### src/rtl/fp_prenorm_pipe.sv
// Two-stage pre-normaliser for the FP add/sub datapath: stage 1 orders the operands by
// magnitude, stage 2 aligns the smaller significand with exact guard/round/sticky bits.
module fp_prenorm_pipe #(
   parameter int EXP_W = 8,
   parameter int MAN_W = 23
) (
   input  logic             clk,
   input  logic             rst,
   input  logic             in_valid,
   output logic             in_ready,
   input  logic             op_sub,
   input  logic             sign_A,
   input  logic [EXP_W-1:0] exp_A,
   input  logic [MAN_W-1:0] mant_A,
   input  logic             sign_B,
   input  logic [EXP_W-1:0] exp_B,
   input  logic [MAN_W-1:0] mant_B,
   output logic             out_valid,
   input  logic             out_ready,
   output logic             sign_L,
   output logic [MAN_W:0]   mant_L,
   output logic [MAN_W:0]   mant_S,
   output logic [EXP_W-1:0] exp,
   output logic [2:0]       GRS,
   output logic             shift_flag,
   output logic             swap,
   output logic             eff_sub,
   output logic             special
);

   localparam int          EXT_W = MAN_W + 4;
   localparam int          SH_W  = $clog2(EXT_W);
   localparam logic [31:0] SAT   = 32'(MAN_W + 3);

   logic en1, en2, v1;

   assign en2      = !out_valid || out_ready;
   assign en1      = !v1 || en2;
   assign in_ready = en1 && !rst;

   // Stage 1: unpack and magnitude compare
   logic             hid_a, hid_b, swap_c, eff_sign_b;
   logic [EXP_W-1:0] eexp_a, eexp_b, eexp_l, eexp_s;

   assign hid_a      = |exp_A;
   assign hid_b      = |exp_B;
   assign eexp_a     = hid_a ? exp_A : EXP_W'(1);
   assign eexp_b     = hid_b ? exp_B : EXP_W'(1);
   assign eff_sign_b = sign_B ^ op_sub;
   assign swap_c     = {eexp_b, hid_b, mant_B} > {eexp_a, hid_a, mant_A};
   assign eexp_l     = swap_c ? eexp_b : eexp_a;
   assign eexp_s     = swap_c ? eexp_a : eexp_b;

   logic             s1_sign, s1_hid_l, s1_hid_s, s1_swap, s1_eff_sub, s1_special;
   logic [EXP_W-1:0] s1_exp, s1_diff;
   logic [MAN_W-1:0] s1_mant_l, s1_mant_s;

   // NOTE: sequential state uses non-blocking assignments so every register samples pre-edge values.
   always_ff @(posedge clk or posedge rst) begin
      if (rst) begin
         v1         <= 1'b0;
         s1_sign    <= 1'b0;
         s1_hid_l   <= 1'b0;
         s1_hid_s   <= 1'b0;
         s1_swap    <= 1'b0;
         s1_eff_sub <= 1'b0;
         s1_special <= 1'b0;
         s1_exp     <= '0;
         s1_diff    <= '0;
         s1_mant_l  <= '0;
         s1_mant_s  <= '0;
      end else if (en1) begin
         v1 <= in_valid;
         if (in_valid) begin
            s1_sign    <= swap_c ? eff_sign_b : sign_A;
            s1_hid_l   <= swap_c ? hid_b : hid_a;
            s1_hid_s   <= swap_c ? hid_a : hid_b;
            s1_mant_l  <= swap_c ? mant_B : mant_A;
            s1_mant_s  <= swap_c ? mant_A : mant_B;
            s1_exp     <= eexp_l;
            s1_diff    <= eexp_l - eexp_s;
            s1_swap    <= swap_c;
            s1_eff_sub <= sign_A ^ sign_B ^ op_sub;
            s1_special <= (&exp_A) | (&exp_B);
         end
      end
   end

   // Stage 2: saturating alignment shift; sticky also collects bits pushed past R
   logic [SH_W-1:0]  sh;
   logic [EXT_W-1:0] ext, shifted, lost;
   logic [2:0]       grs_c;

   // NOTE: every always_comb output gets a value on every path, so no latch can be inferred.
   always_comb begin
      sh      = (32'(s1_diff) > SAT) ? SH_W'(SAT) : SH_W'(s1_diff);
      ext     = {s1_hid_s, s1_mant_s, 3'b000};
      shifted = ext >> sh;
      lost    = ext & ~({EXT_W{1'b1}} << sh);
      grs_c   = {shifted[2], shifted[1], shifted[0] | (|lost)};
   end

   always_ff @(posedge clk or posedge rst) begin
      if (rst) begin
         out_valid  <= 1'b0;
         sign_L     <= 1'b0;
         mant_L     <= '0;
         mant_S     <= '0;
         exp        <= '0;
         GRS        <= '0;
         shift_flag <= 1'b0;
         swap       <= 1'b0;
         eff_sub    <= 1'b0;
         special    <= 1'b0;
      end else if (en2) begin
         out_valid <= v1;
         if (v1) begin
            sign_L     <= s1_sign;
            mant_L     <= {s1_hid_l, s1_mant_l};
            mant_S     <= shifted[EXT_W-1:3];
            exp        <= s1_exp;
            GRS        <= grs_c;
            shift_flag <= |s1_diff;
            swap       <= s1_swap;
            eff_sub    <= s1_eff_sub;
            special    <= s1_special;
         end
      end
   end

endmodule
### config.mk
export PLATFORM = ihp-sg13g2
export DESIGN_NAME = fp_prenorm_pipe
export DESIGN_NICKNAME = d
export VERILOG_FILES = /design/src/rtl/fp_prenorm_pipe.sv
export SDC_FILE = /design/constraint.sdc
export NUM_CORES = 1
export LEC_CHECK = 0
export BUFFER_PORTS_ARGS = -buffer_cell sg13g2_buf_2
export CAP_MARGIN = 0
export CORE_ASPECT_RATIO = 2
export CORE_MARGIN = 20
export CORE_UTILIZATION = 58
export CTS_CLUSTER_SIZE = 4
export DETAILED_ROUTE_END_ITERATION = 8
export GPL_ROUTABILITY_DRIVEN = 0
export PLACE_DENSITY = 0.85
export SETUP_SLACK_MARGIN = 0.02
export SYNTH_ARGS = -nofsm -noshare
export SYNTH_HDL_FRONTEND = slang
export SYNTH_SLANG_ARGS = --single-unit
### constraint.sdc
create_clock -name clk -period 3.41 [get_ports clk]
set_input_delay 0.1705 -clock clk [delete_from_list [all_inputs] [get_ports clk]]
set_output_delay 0.1705 -clock clk [all_outputs]
set_load 0.03 [all_outputs]
==> impl_metrics.json, run 1 <==
{
  "syn_area_um2": 15500,
  "max-vdd-ir-drop_uv": 8550,
  "drc": 0,
  "rrSetupSlack_ns": 1.04,
  "synth_nets": 996,
  "grt_pass1_vias": 7551,
  "cts_sinks": 134,
  "viasPerCell": 7.02,
  "synth.top_cell.area_share_pct": 42.2,
  "fin_cells": 1139,
  "cts_hold_buf": 1,
  "drt_iter0_drc": 596,
  "dieWidth_um": 156,
  "ios": 135,
  "route.metal3.wl_um": 13500,
  "drv_fanout": 1,
  "netlist_instances": 927,
  "dpl.cell_count": 1083,
  "cts.path.max_buffers": 3,
  "yosysWarningCount": 1,
  "power.leakage_uw": 0.632,
  "cts_resized": 0,
  "min_period_ns": 2.40,
  "port_buffers": 134,
  "fp.dieArea_um2": 42300,
  "tns_ns": 0,
  "area_growth_pct": 17.8,
  "hp-class": "primary input to flop",
  "core_um2": 26100,
  "crit_path_end_kind": "flop",
  "cp-start-kind": "primary input",
  "power_density_nw_per_um2": 341,
  "timing.final.crit_share_pct": 70.3,
  "slowest_stage": "nand3b_1",
  "clk_pin_slew_ns": 0.03,
  "start_util_pct": 59.5,
  "vias": 8001,
  "numCtsBuffers": 49,
  "diodes": 0,
  "worst-path-buf-inv": 4,
  "wl_metal2_um": 17400,
  "synth_cell_type_count": 35,
  "maxSlewViolCount": 0,
  "drive_above_1_share_pct": 16.9,
  "maxSlewHeadroom_pct": 81.2,
  "place_hpwl_um": 27500,
  "path_delay_family": "simple AND/OR/NAND/NOR gates",
  "overflow": 0,
  "grt_start_max_net_pins": 17,
  "wl_per_cell_um": 30.7,
  "grt_pass1_wl_um": 53000,
  "rsz0062_at_grt": "false",
  "ys_seq_area_share_pct": 42.2,
  "critPathMaxStageDelay_ns": 0.32,
  "yosysMostFrequentCell": "mux2_1",
  "antenna_found_initial": 0,
  "maxCapViolations": 0,
  "ant_nets": 0,
  "crit_top_cell": "buf_1",
  "drt_pass1_iterations": 5,
  "drt-total-wl_um": 35000,
  "tightest_slew_ns": 0.472,
  "worstPathMaxFanout": 8,
  "synth.area.top_cells": "dfrbpq_1 42%, mux2_1 21%, o21ai_1 5.6%, nand2_1 4.3%, a22oi_1 2.2%",
  "hold_viol": 0,
  "cts_max_level": 5,
  "run_status": "finished with violations",
  "clkLatencyLatePin_ns": 0.37,
  "synthTopCellsByCount": "178 x mux2_1, 134 x dfrbpq_1, 96 x o21ai_1, 93 x nand2_1, 46 x buf_1",
  "cts_tree": "built",
  "tapCellCount": 0,
  "die_h_um": 272,
  "cp.required_ns": 3.66,
  "clock_skew_ns": 0.00735,
  "wl_metal4_um": 4040,
  "fmax_mhz": 417,
  "violations": "max-fanout violations",
  "setup_viol": 0,
  "ys_ff_latch": 134,
  "yosysTopAreaCell": "dfrbpq_1",
  "crit_chain": "buf_2 -> nor4_2 -> nand3b_1 -> xor2_1 -> nor4_1 -> nand2b_1 -> a21oi_1 -> nor2_1 -> buf_1 -> buf_1 -> buf_1 -> mux2_1 -> mux2_1",
  "arrival_ns": 2.64,
  "rows": 60,
  "synth.avg_cell_area_um2": 16.8,
  "grtUsageTotal_pct": 11.2,
  "postCtsSetupRepairBufs": 0,
  "root_buffer": "buf_8",
  "synthFlopType": "dfrbpq_1",
  "critPathKind": "primary input to flop",
  "nets": 1204
}
## path summary, 6_finish.rpt
| kind | endpoint | depth (start not counted) | startpoint |
|---|---|---|---|
| setup reg to reg | GRS[0] | 13 | s1_diff[2] |
| hold reg to reg | s1_exp[3] | 2 | s1_exp[3] |
| min in group asynchronous | s1_mant_l[0] | 2 | rst |
| setup / recovery | s1_mant_s[16] | 13 | exp_B[6] |
| hold / removal | s1_eff_sub | 3 | sign_A |
| max in group asynchronous | s1_mant_s[7] | 6 | rst |
## flip-flops by register name, summed over array words and instances (netlist names), 3 cells and up
register   cells
exp            8
s1_diff        8
s1_mant_s     23
s1_exp         8
GRS            3
mant_S        24
mant_L        24
s1_mant_l     23
## cells in the final DEF, fill, tap and decap left out, drive strengths merged
cell / count
nand3: 19
a21oi: 38
nor4: 19
nor2b: 18
o21ai: 96
xnor2: 6
nand3b: 5
or2: 6
dfrbpq: 134
mux2: 178
nand4: 14
a22oi: 32
dlygate4sd3: 1
xor2: 23
inv: 48
a21o: 8
nand2b: 27
nand2: 93
nor3: 21
nor2: 42
or4: 2
buf: 274
a221oi: 14
and3: 4
mux4: 1
and4: 1
and2: 11
or3: 4
## metrics by stage
stage / hold slack [ns] / utilization, % / setup slack (ns) / power [uW] / cell area (um2)
5_1_grt: 0.0267 / 70.1 / 0.843 / 6480 / 18300
4_1_cts: 0.0106 / 70.1 / 1.07 / 6240 / 18300
2_1_floorplan: 0.262 / - / 0.695 / 3780 / 15500
3_3_place_gp: 0.271 / 64.2 / 0.770 / 4210 / 16800
3_5_place_dp: 0.276 / 64.2 / 0.714 / 4240 / 16800
6_report: 0.0318 / 70.1 / 1.01 / 6240 / 18300
## area by class of cell
class | instances | area (um2)
inverters | 42 | 229
clock buffers | 49 | 1500
fillers | 1183 | 7810
clock inverters | 6 | 32.7
flip-flops and latches | 134 | 6560
repair buffers | 226 | 1890
multi-input cells | 682 | 8090
## cells by family after synthesis
kind of cell / Yosys count / synth area share [%]
and+or+nand+nor: 286 / 16.3
AOI/OAI and AO/OA: 188 / 12.1
muxes: 179 / 21.0
DFF: 134 / 42.2
buffers and inverters: 111 / 5.70
xor gates and xnor gates: 29 / 2.71
## worst register-to-register path, stage by stage, from the launching register on
cell,delay [ns]
dfrbpq_1,0.25
inv_1,0.20
o21ai_1,0.16
or2_1,0.17
buf_1,0.21
mux2_1,0.22
mux2_1,0.15
mux2_1,0.14
a22oi_1,0.15
nand3_1,0.12
o21ai_1,0.11
nand3_1,0.11
a221oi_1,0.20
a21oi_1,0.06
## report_power, final
part           internal (uW)  switching (uW)  total [uW]
logic                    648             876        1520
clock network           1390             587        1980
registers               2580             157        2740
## routing by layer
metal / global-route usage (%) / part of all wire, % / vias to the layer above
Metal1: - / - / 3812
Metal3: 15.1 / 39 / 532
Metal4: 1.76 / 12 / 16
Metal5: 0 / 0.19 / -
Metal2: 30.0 / 50 / 3641
No activity file was read; power rests on OpenSTA's default activity.
==> run 2: changes to the inputs <==
Settings changed: ABC_AREA set to 1.
Clock period 3.41 ns to 2.5 ns, I/O delays scaled along.
==> run 2 against run 1 <==
The run still ends with max-fanout violations unresolved. Final area up 0.32%. Clock skew up 0.0020 ns. Sequential power is 28% higher. Total power rose by 27%. Synthesized area down 5.6%. Setup slack got worse by 0.75 ns. Synthesized cell count grew 19%. Utilization increased by 4.8 points. Largest power group unchanged. First-iteration DRC count rose by 16%. Sequential share of layout area down 0.11 points.
==> impl_metrics.json, run 2 <==
{
  "run_status": "finished with violations",
  "violations": "max-fanout violations",
  "cts_sinks": 134,
  "grt_start_max_net_pins": 17,
  "synthTopCellsByCount": "234 x o21ai_1, 161 x nand2_1, 152 x inv_1, 134 x dfrbpq_1, 109 x a21oi_1",
  "drive_above_1_share_pct": 16.5,
  "wl_metal2_um": 17900,
  "maxCapViolations": 0,
  "hold_viol": 0,
  "nets": 1454,
  "netlist_instances": 1100,
  "wl_metal4_um": 4750,
  "worstPathMaxFanout": 8,
  "synth_nets": 1169,
  "cts_hold_buf": 31,
  "reg_top3": "mant_L x24, mant_S x24",
  "rr_startpoint": "s1_diff[4]",
  "rows": 58,
  "clock_skew_ns": 0.00940,
  "drt_pass1_iterations": 4,
  "maxSlewHeadroom_pct": 85.8,
  "synthFlopType": "dfrbpq_1",
  "drt-total-wl_um": 36300,
  "power_density_nw_per_um2": 430,
  "tapCellCount": 0,
  "diodes": 0,
  "port_buffers": 134,
  "tightest_slew_ns": 0.357,
  "overflow": 0,
  "area_growth_pct": 25.2,
  "min_to": "s1_mant_l[19]",
  "crit_path_end_kind": "flop",
  "synth.top_cell.area_share_pct": 44.7,
  "layout_commonest_cell": "o21ai_1",
  "drt_iter0_drc": 692,
  "tns_ns": 0,
  "cp-start-kind": "flop",
  "cts_tree": "built",
  "yosysTopAreaCell": "dfrbpq_1",
  "ys_seq_area_share_pct": 44.7,
  "hp-class": "primary input to flop",
  "dieWidth_um": 152,
  "clk_pin_slew_ns": 0.03,
  "cts_resized": 0,
  "fp.dieArea_um2": 40400,
  "reg2reg_to": "GRS[0]",
  "rsz0062_at_grt": "false",
  "min_path_cells": 3,
  "critPathKind": "flop to flop",
  "cts_max_level": 5,
  "min_period_ns": 2.24,
  "synth_cell_type_count": 32,
  "grt_pass1_vias": 8182,
  "ant_nets": 0,
  "core_um2": 24500,
  "arrival_ns": 2.48,
  "maxSlewViolCount": 0,
  "ys_ff_latch": 134,
  "synth.avg_cell_area_um2": 13.3,
  "viasPerCell": 6.44,
  "root_buffer": "buf_8",
  "yosysWarningCount": 1,
  "clkLatencyLatePin_ns": 0.37,
  "start_util_pct": 59.8,
  "yosysMostFrequentCell": "o21ai_1",
  "route.metal3.wl_um": 13600,
  "drv_fanout": 1,
  "timing.final.crit_share_pct": 89.7,
  "cp.required_ns": 2.74,
  "ios": 135,
  "power.leakage_uw": 0.528,
  "grtUsageTotal_pct": 12.1,
  "rrSetupSlack_ns": 0.26,
  "numCtsBuffers": 49,
  "cts.path.max_buffers": 3,
  "dpl.cell_count": 1303,
  "synth.area.top_cells": "dfrbpq_1 45%, o21ai_1 14%, nand2_1 8.0%, a21oi_1 6.7%, inv_1 5.6%",
  "antenna_found_initial": 0,
  "grt_pass1_wl_um": 55100,
  "fillerInstances": 1077,
  "holdCritStartpoint": "mant_B[19]",
  "vias": 8952,
  "rr_worst_depth": 19,
  "setup_viol": 0,
  "place_hpwl_um": 27700,
  "wl_per_cell_um": 26.1,
  "fin_cells": 1389,
  "max-vdd-ir-drop_uv": 4570,
  "drc": 0,
  "postCtsSetupRepairBufs": 0,
  "die_h_um": 265,
  "fmax_mhz": 446,
  "syn_area_um2": 14700,
  "layout_common_cells": "234 x o21ai_1, 161 x nand2_1, 157 x inv_1, 135 x buf_2, 134 x dfrbpq_1"
}
[run 2: routing by layer]
layer   up-vias  share of wire [%]  global-route usage, %
Metal5        -               0.11                      0
Metal4       26                 13                   2.79
Metal3      603                 37                   15.4
Metal2     4023                 49                   33.0
Metal1     4300                  -                      -
[run 2: worst max path at each step]
stage                    start    endpoint  slack (ns)  depth (start not counted)
floorplan             exp_B[5]  s1_diff[6]        0.78                         23
global placement    s1_diff[4]      GRS[0]        0.38                         19
detailed placement  s1_diff[4]      GRS[0]        0.33                         19
CTS                 s1_diff[4]      GRS[0]        0.30                         19
global route        s1_diff[4]      GRS[0]        0.06                         19
finish              s1_diff[4]      GRS[0]        0.26                         19
[run 2: report_power, final]
part | switching [uW] | total (uW) | internal, uW
clock | 803 | 2700 | 1900
combinational | 1110 | 1670 | 562
sequential | 131 | 3520 | 3390
[run 2: final cells by class]
cell class / instances / area, um2 / share of cell area, %
clock buffers: 49 / 1500 / 8.19
clock inverters: 6 / 32.7 / 0.178
inverters: 167 / 956 / 5.20
multi-input cells: 740 / 6660 / 36.2
flip-flops and latches: 134 / 6560 / 35.7
repair buffers: 293 / 2660 / 14.5
[run 2: cell families after synthesis]
| family | after synthesis | synth area share, % |
|---|---|---|
| flip-flops | 134 | 44.7 |
| AO/OA/AOI/OAI | 372 | 23.6 |
| multiplexers | 14 | 1.73 |
| AND/OR/NAND/NOR | 341 | 18.8 |
| XOR/XNOR | 13 | 1.29 |
| buffers and inverters | 226 | 9.92 |
[run 2: critical path, stage by stage, from the launching register on]
cell      delay, ns
dfrbpq_1       0.20
inv_1          0.05
o21ai_1        0.11
nand2_1        0.12
a21o_1         0.17
nand2_2        0.09
buf_1          0.18
buf_1          0.16
nand2_1        0.07
o21ai_1        0.05
inv_1          0.06
nand2_1        0.04
o21ai_1        0.07
a21oi_1        0.16
o21ai_1        0.09
nor4_1         0.13
nand2_1        0.08
nor3_1         0.13
buf_2          0.11
o21ai_1        0.05
[run 2: stage by stage]
| step | utilization, % | area [um2] | power, uW | hold slack, ns | worst slack, ns |
|---|---|---|---|---|---|
| after floorplan | - | 14700 | 4570 | 0.230 | 0.776 |
| after global placement | 66.6 | 16300 | 5090 | 0.278 | 0.378 |
| after detailed placement | 66.6 | 16300 | 5120 | 0.281 | 0.326 |
| after CTS | 74.9 | 18400 | 7890 | 0.00166 | 0.296 |
| after global routing | 74.9 | 18400 | 8190 | 0.000169 | 0.0615 |
| final | 74.9 | 18400 | 7900 | 0.0158 | 0.258 |
==> run 3: changes to the inputs <==
Settings changed: CORE_UTILIZATION 58 to 50, PLACE_DENSITY 0.85 to 0.75.
==> run 3 against run 2 <==
The flow still finishes with violations (max-fanout violations). Sequential share of layout area shrank 0.099 points. Sequential power is essentially flat. Sequential cell count is the same. Non-clock buffer count shrank 1. Routed wire length shrank 1.8%. Clock skew shrank 0.0035 ns. Count of clock-buffer cells in the layout is the same. Combinational power is essentially flat. First-iteration DRC count shrank 27%. Critical path depth shrank 3. Critical endpoint unchanged. Largest power group unchanged. Global-route usage shrank 1.7 points. Fmax shrank 1.4%.
==> impl_metrics.json, run 3 (synthesized netlist as in run 2, its figures left out) <==
{
  "rr_worst_depth": 16,
  "critPathMaxStageDelay_ns": 0.18,
  "cts.path.max_buffers": 3,
  "path_delay_family": "simple AND/OR/NAND/NOR gates",
  "reg2reg_to": "GRS[0]",
  "drt_iter0_drc": 502,
  "tapCellCount": 0,
  "min_period_ns": 2.27,
  "tns_ns": 0,
  "setup_viol": 0,
  "cts_sinks": 134,
  "grt_pass1_wl_um": 54100,
  "min_to": "s1_mant_s[13]",
  "viasPerCell": 6.30,
  "layout_commonest_cell": "o21ai_1",
  "final_util_pct": 64.0,
  "run_status": "finished with violations",
  "min_path_cells": 3,
  "reg_top3": "mant_L x24, mant_S x24",
  "die_h_um": 282,
  "hold_viol": 0,
  "ios": 135,
  "power_density_nw_per_um2": 427,
  "rrSetupSlack_ns": 0.23,
  "overflow": 0,
  "clkLatencyLatePin_ns": 0.37,
  "fmax_mhz": 440,
  "tightest_slew_ns": 0.267,
  "layout_common_cells": "234 x o21ai_1, 161 x nand2_1, 157 x inv_1, 142 x buf_2, 134 x dfrbpq_1",
  "hp-class": "primary input to flop",
  "area_growth_pct": 25.5,
  "grt_start_max_net_pins": 17,
  "grtUsageTotal_pct": 10.4,
  "drv_fanout": 1,
  "cts_tree": "built",
  "critPathKind": "flop to flop",
  "finalHoldWorstSlack_ns": 0.0251,
  "cts_max_level": 5,
  "placed_area_um2": 16300,
  "drc": 0,
  "ant_nets": 0,
  "violations": "max-fanout violations",
  "arrival_ns": 2.52,
  "worstPathMaxFanout": 6,
  "finalInstanceArea_um2": 18400,
  "clock_skew_ns": 0.00589,
  "power.leakage_uw": 0.769,
  "wl_per_cell_um": 25.7,
  "clk_pin_slew_ns": 0.03,
  "place_hpwl_um": 28300,
  "max-vdd-ir-drop_uv": 11000,
  "start_util_pct": 50.9,
  "slowest_stage": "dfrbpq_1",
  "crit_chain": "nor3_2 -> nand3_1 -> nand2_1 -> a21o_1 -> nand2_2 -> buf_1 -> o21ai_1 -> mux2_1 -> inv_1 -> a21oi_1 -> nor2_1 -> o21ai_1 -> nand2_1 -> nor3_1 -> buf_2 -> o21ai_1",
  "cp-start-kind": "flop",
  "drt-total-wl_um": 35600,
  "fp.dieArea_um2": 45500,
  "timing.final.crit_share_pct": 91.0,
  "cp.required_ns": 2.74,
  "dpl.cell_count": 1298,
  "maxSlewViolCount": 0,
  "maxCapViolations": 0,
  "core_um2": 28800,
  "dieWidth_um": 161,
  "crit_path_end_kind": "flop",
  "maxSlewHeadroom_pct": 89.4,
  "worst-path-buf-inv": 3,
  "fin_cells": 1388,
  "port_buffers": 134,
  "postCtsSetupRepairBufs": 0,
  "holdCritStartpoint": "mant_A[13]",
  "rows": 63,
  "vias": 8747,
  "diodes": 0,
  "grt_pass1_vias": 8130,
  "rr_startpoint": "s1_diff[5]",
  "rsz0062_at_grt": "false",
  "nets": 1453,
  "root_buffer": "buf_8",
  "crit_top_cell": "o21ai_1",
  "numCtsBuffers": 49,
  "antenna_found_initial": 0,
  "drive_above_1_share_pct": 17.0,
  "drt_pass1_iterations": 4
}
## run 3: worst max path at each step
| stage | from | end | slack (ns) | cells after the start |
|---|---|---|---|---|
| floorplan | exp_B[5] | s1_diff[6] | 0.78 | 23 |
| global placement | s1_diff[4] | GRS[0] | 0.37 | 16 |
| detailed placement | s1_diff[4] | GRS[0] | 0.33 | 17 |
| CTS | s1_diff[5] | GRS[0] | 0.29 | 16 |
| global route | s1_diff[5] | GRS[0] | 0.04 | 16 |
| finish | s1_diff[5] | GRS[0] | 0.23 | 16 |
## run 3: timing repair
action,4_1_cts,5_1_grt
resized for setup,0,0
hold buffers,35,0
hold endpoints to repair,36,0
## run 3: final cells by class
| type | instances | area (um2) |
|---|---|---|
| clock buffer | 49 | 1500 |
| clock inverter | 6 | 32.7 |
| fill | 1528 | 10400 |
| inverter | 167 | 956 |
| multi-input combinational | 740 | 6660 |
| sequential | 134 | 6560 |
| timing repair buffer | 292 | 2710 |
## run 3: layer usage
metal	GRT usage (%)	up-vias	wire (um)	share of wire [%]
Metal5	0	-	18	0.051
Metal4	1.13	8	3540	9.9
Metal1	-	4293	-	-
Metal2	28.6	3974	18400	52
Metal3	13.8	472	13700	38
## run 3: power by group
group | total [uW] | switching, uW | internal (uW)
registers | 3510 | 125 | 3390
clock network | 2690 | 786 | 1900
logic | 1670 | 1100 | 566
total | 7870 | 2010 | 5850
## run 3: tightest hold or removal path, delay by kind of cell
family / cells / cell delay (ns)
compound gates: 2 / 0.14
buf+inv: 1 / 0.07
## run 3: metrics by stage
stage / power, uW / worst slack (ns)
after CTS: 7880 / 0.295
after floorplan: 4570 / 0.776
after global placement: 5110 / 0.369
final: 7870 / 0.226
after global routing: 8180 / 0.0427
after detailed placement: 5140 / 0.329
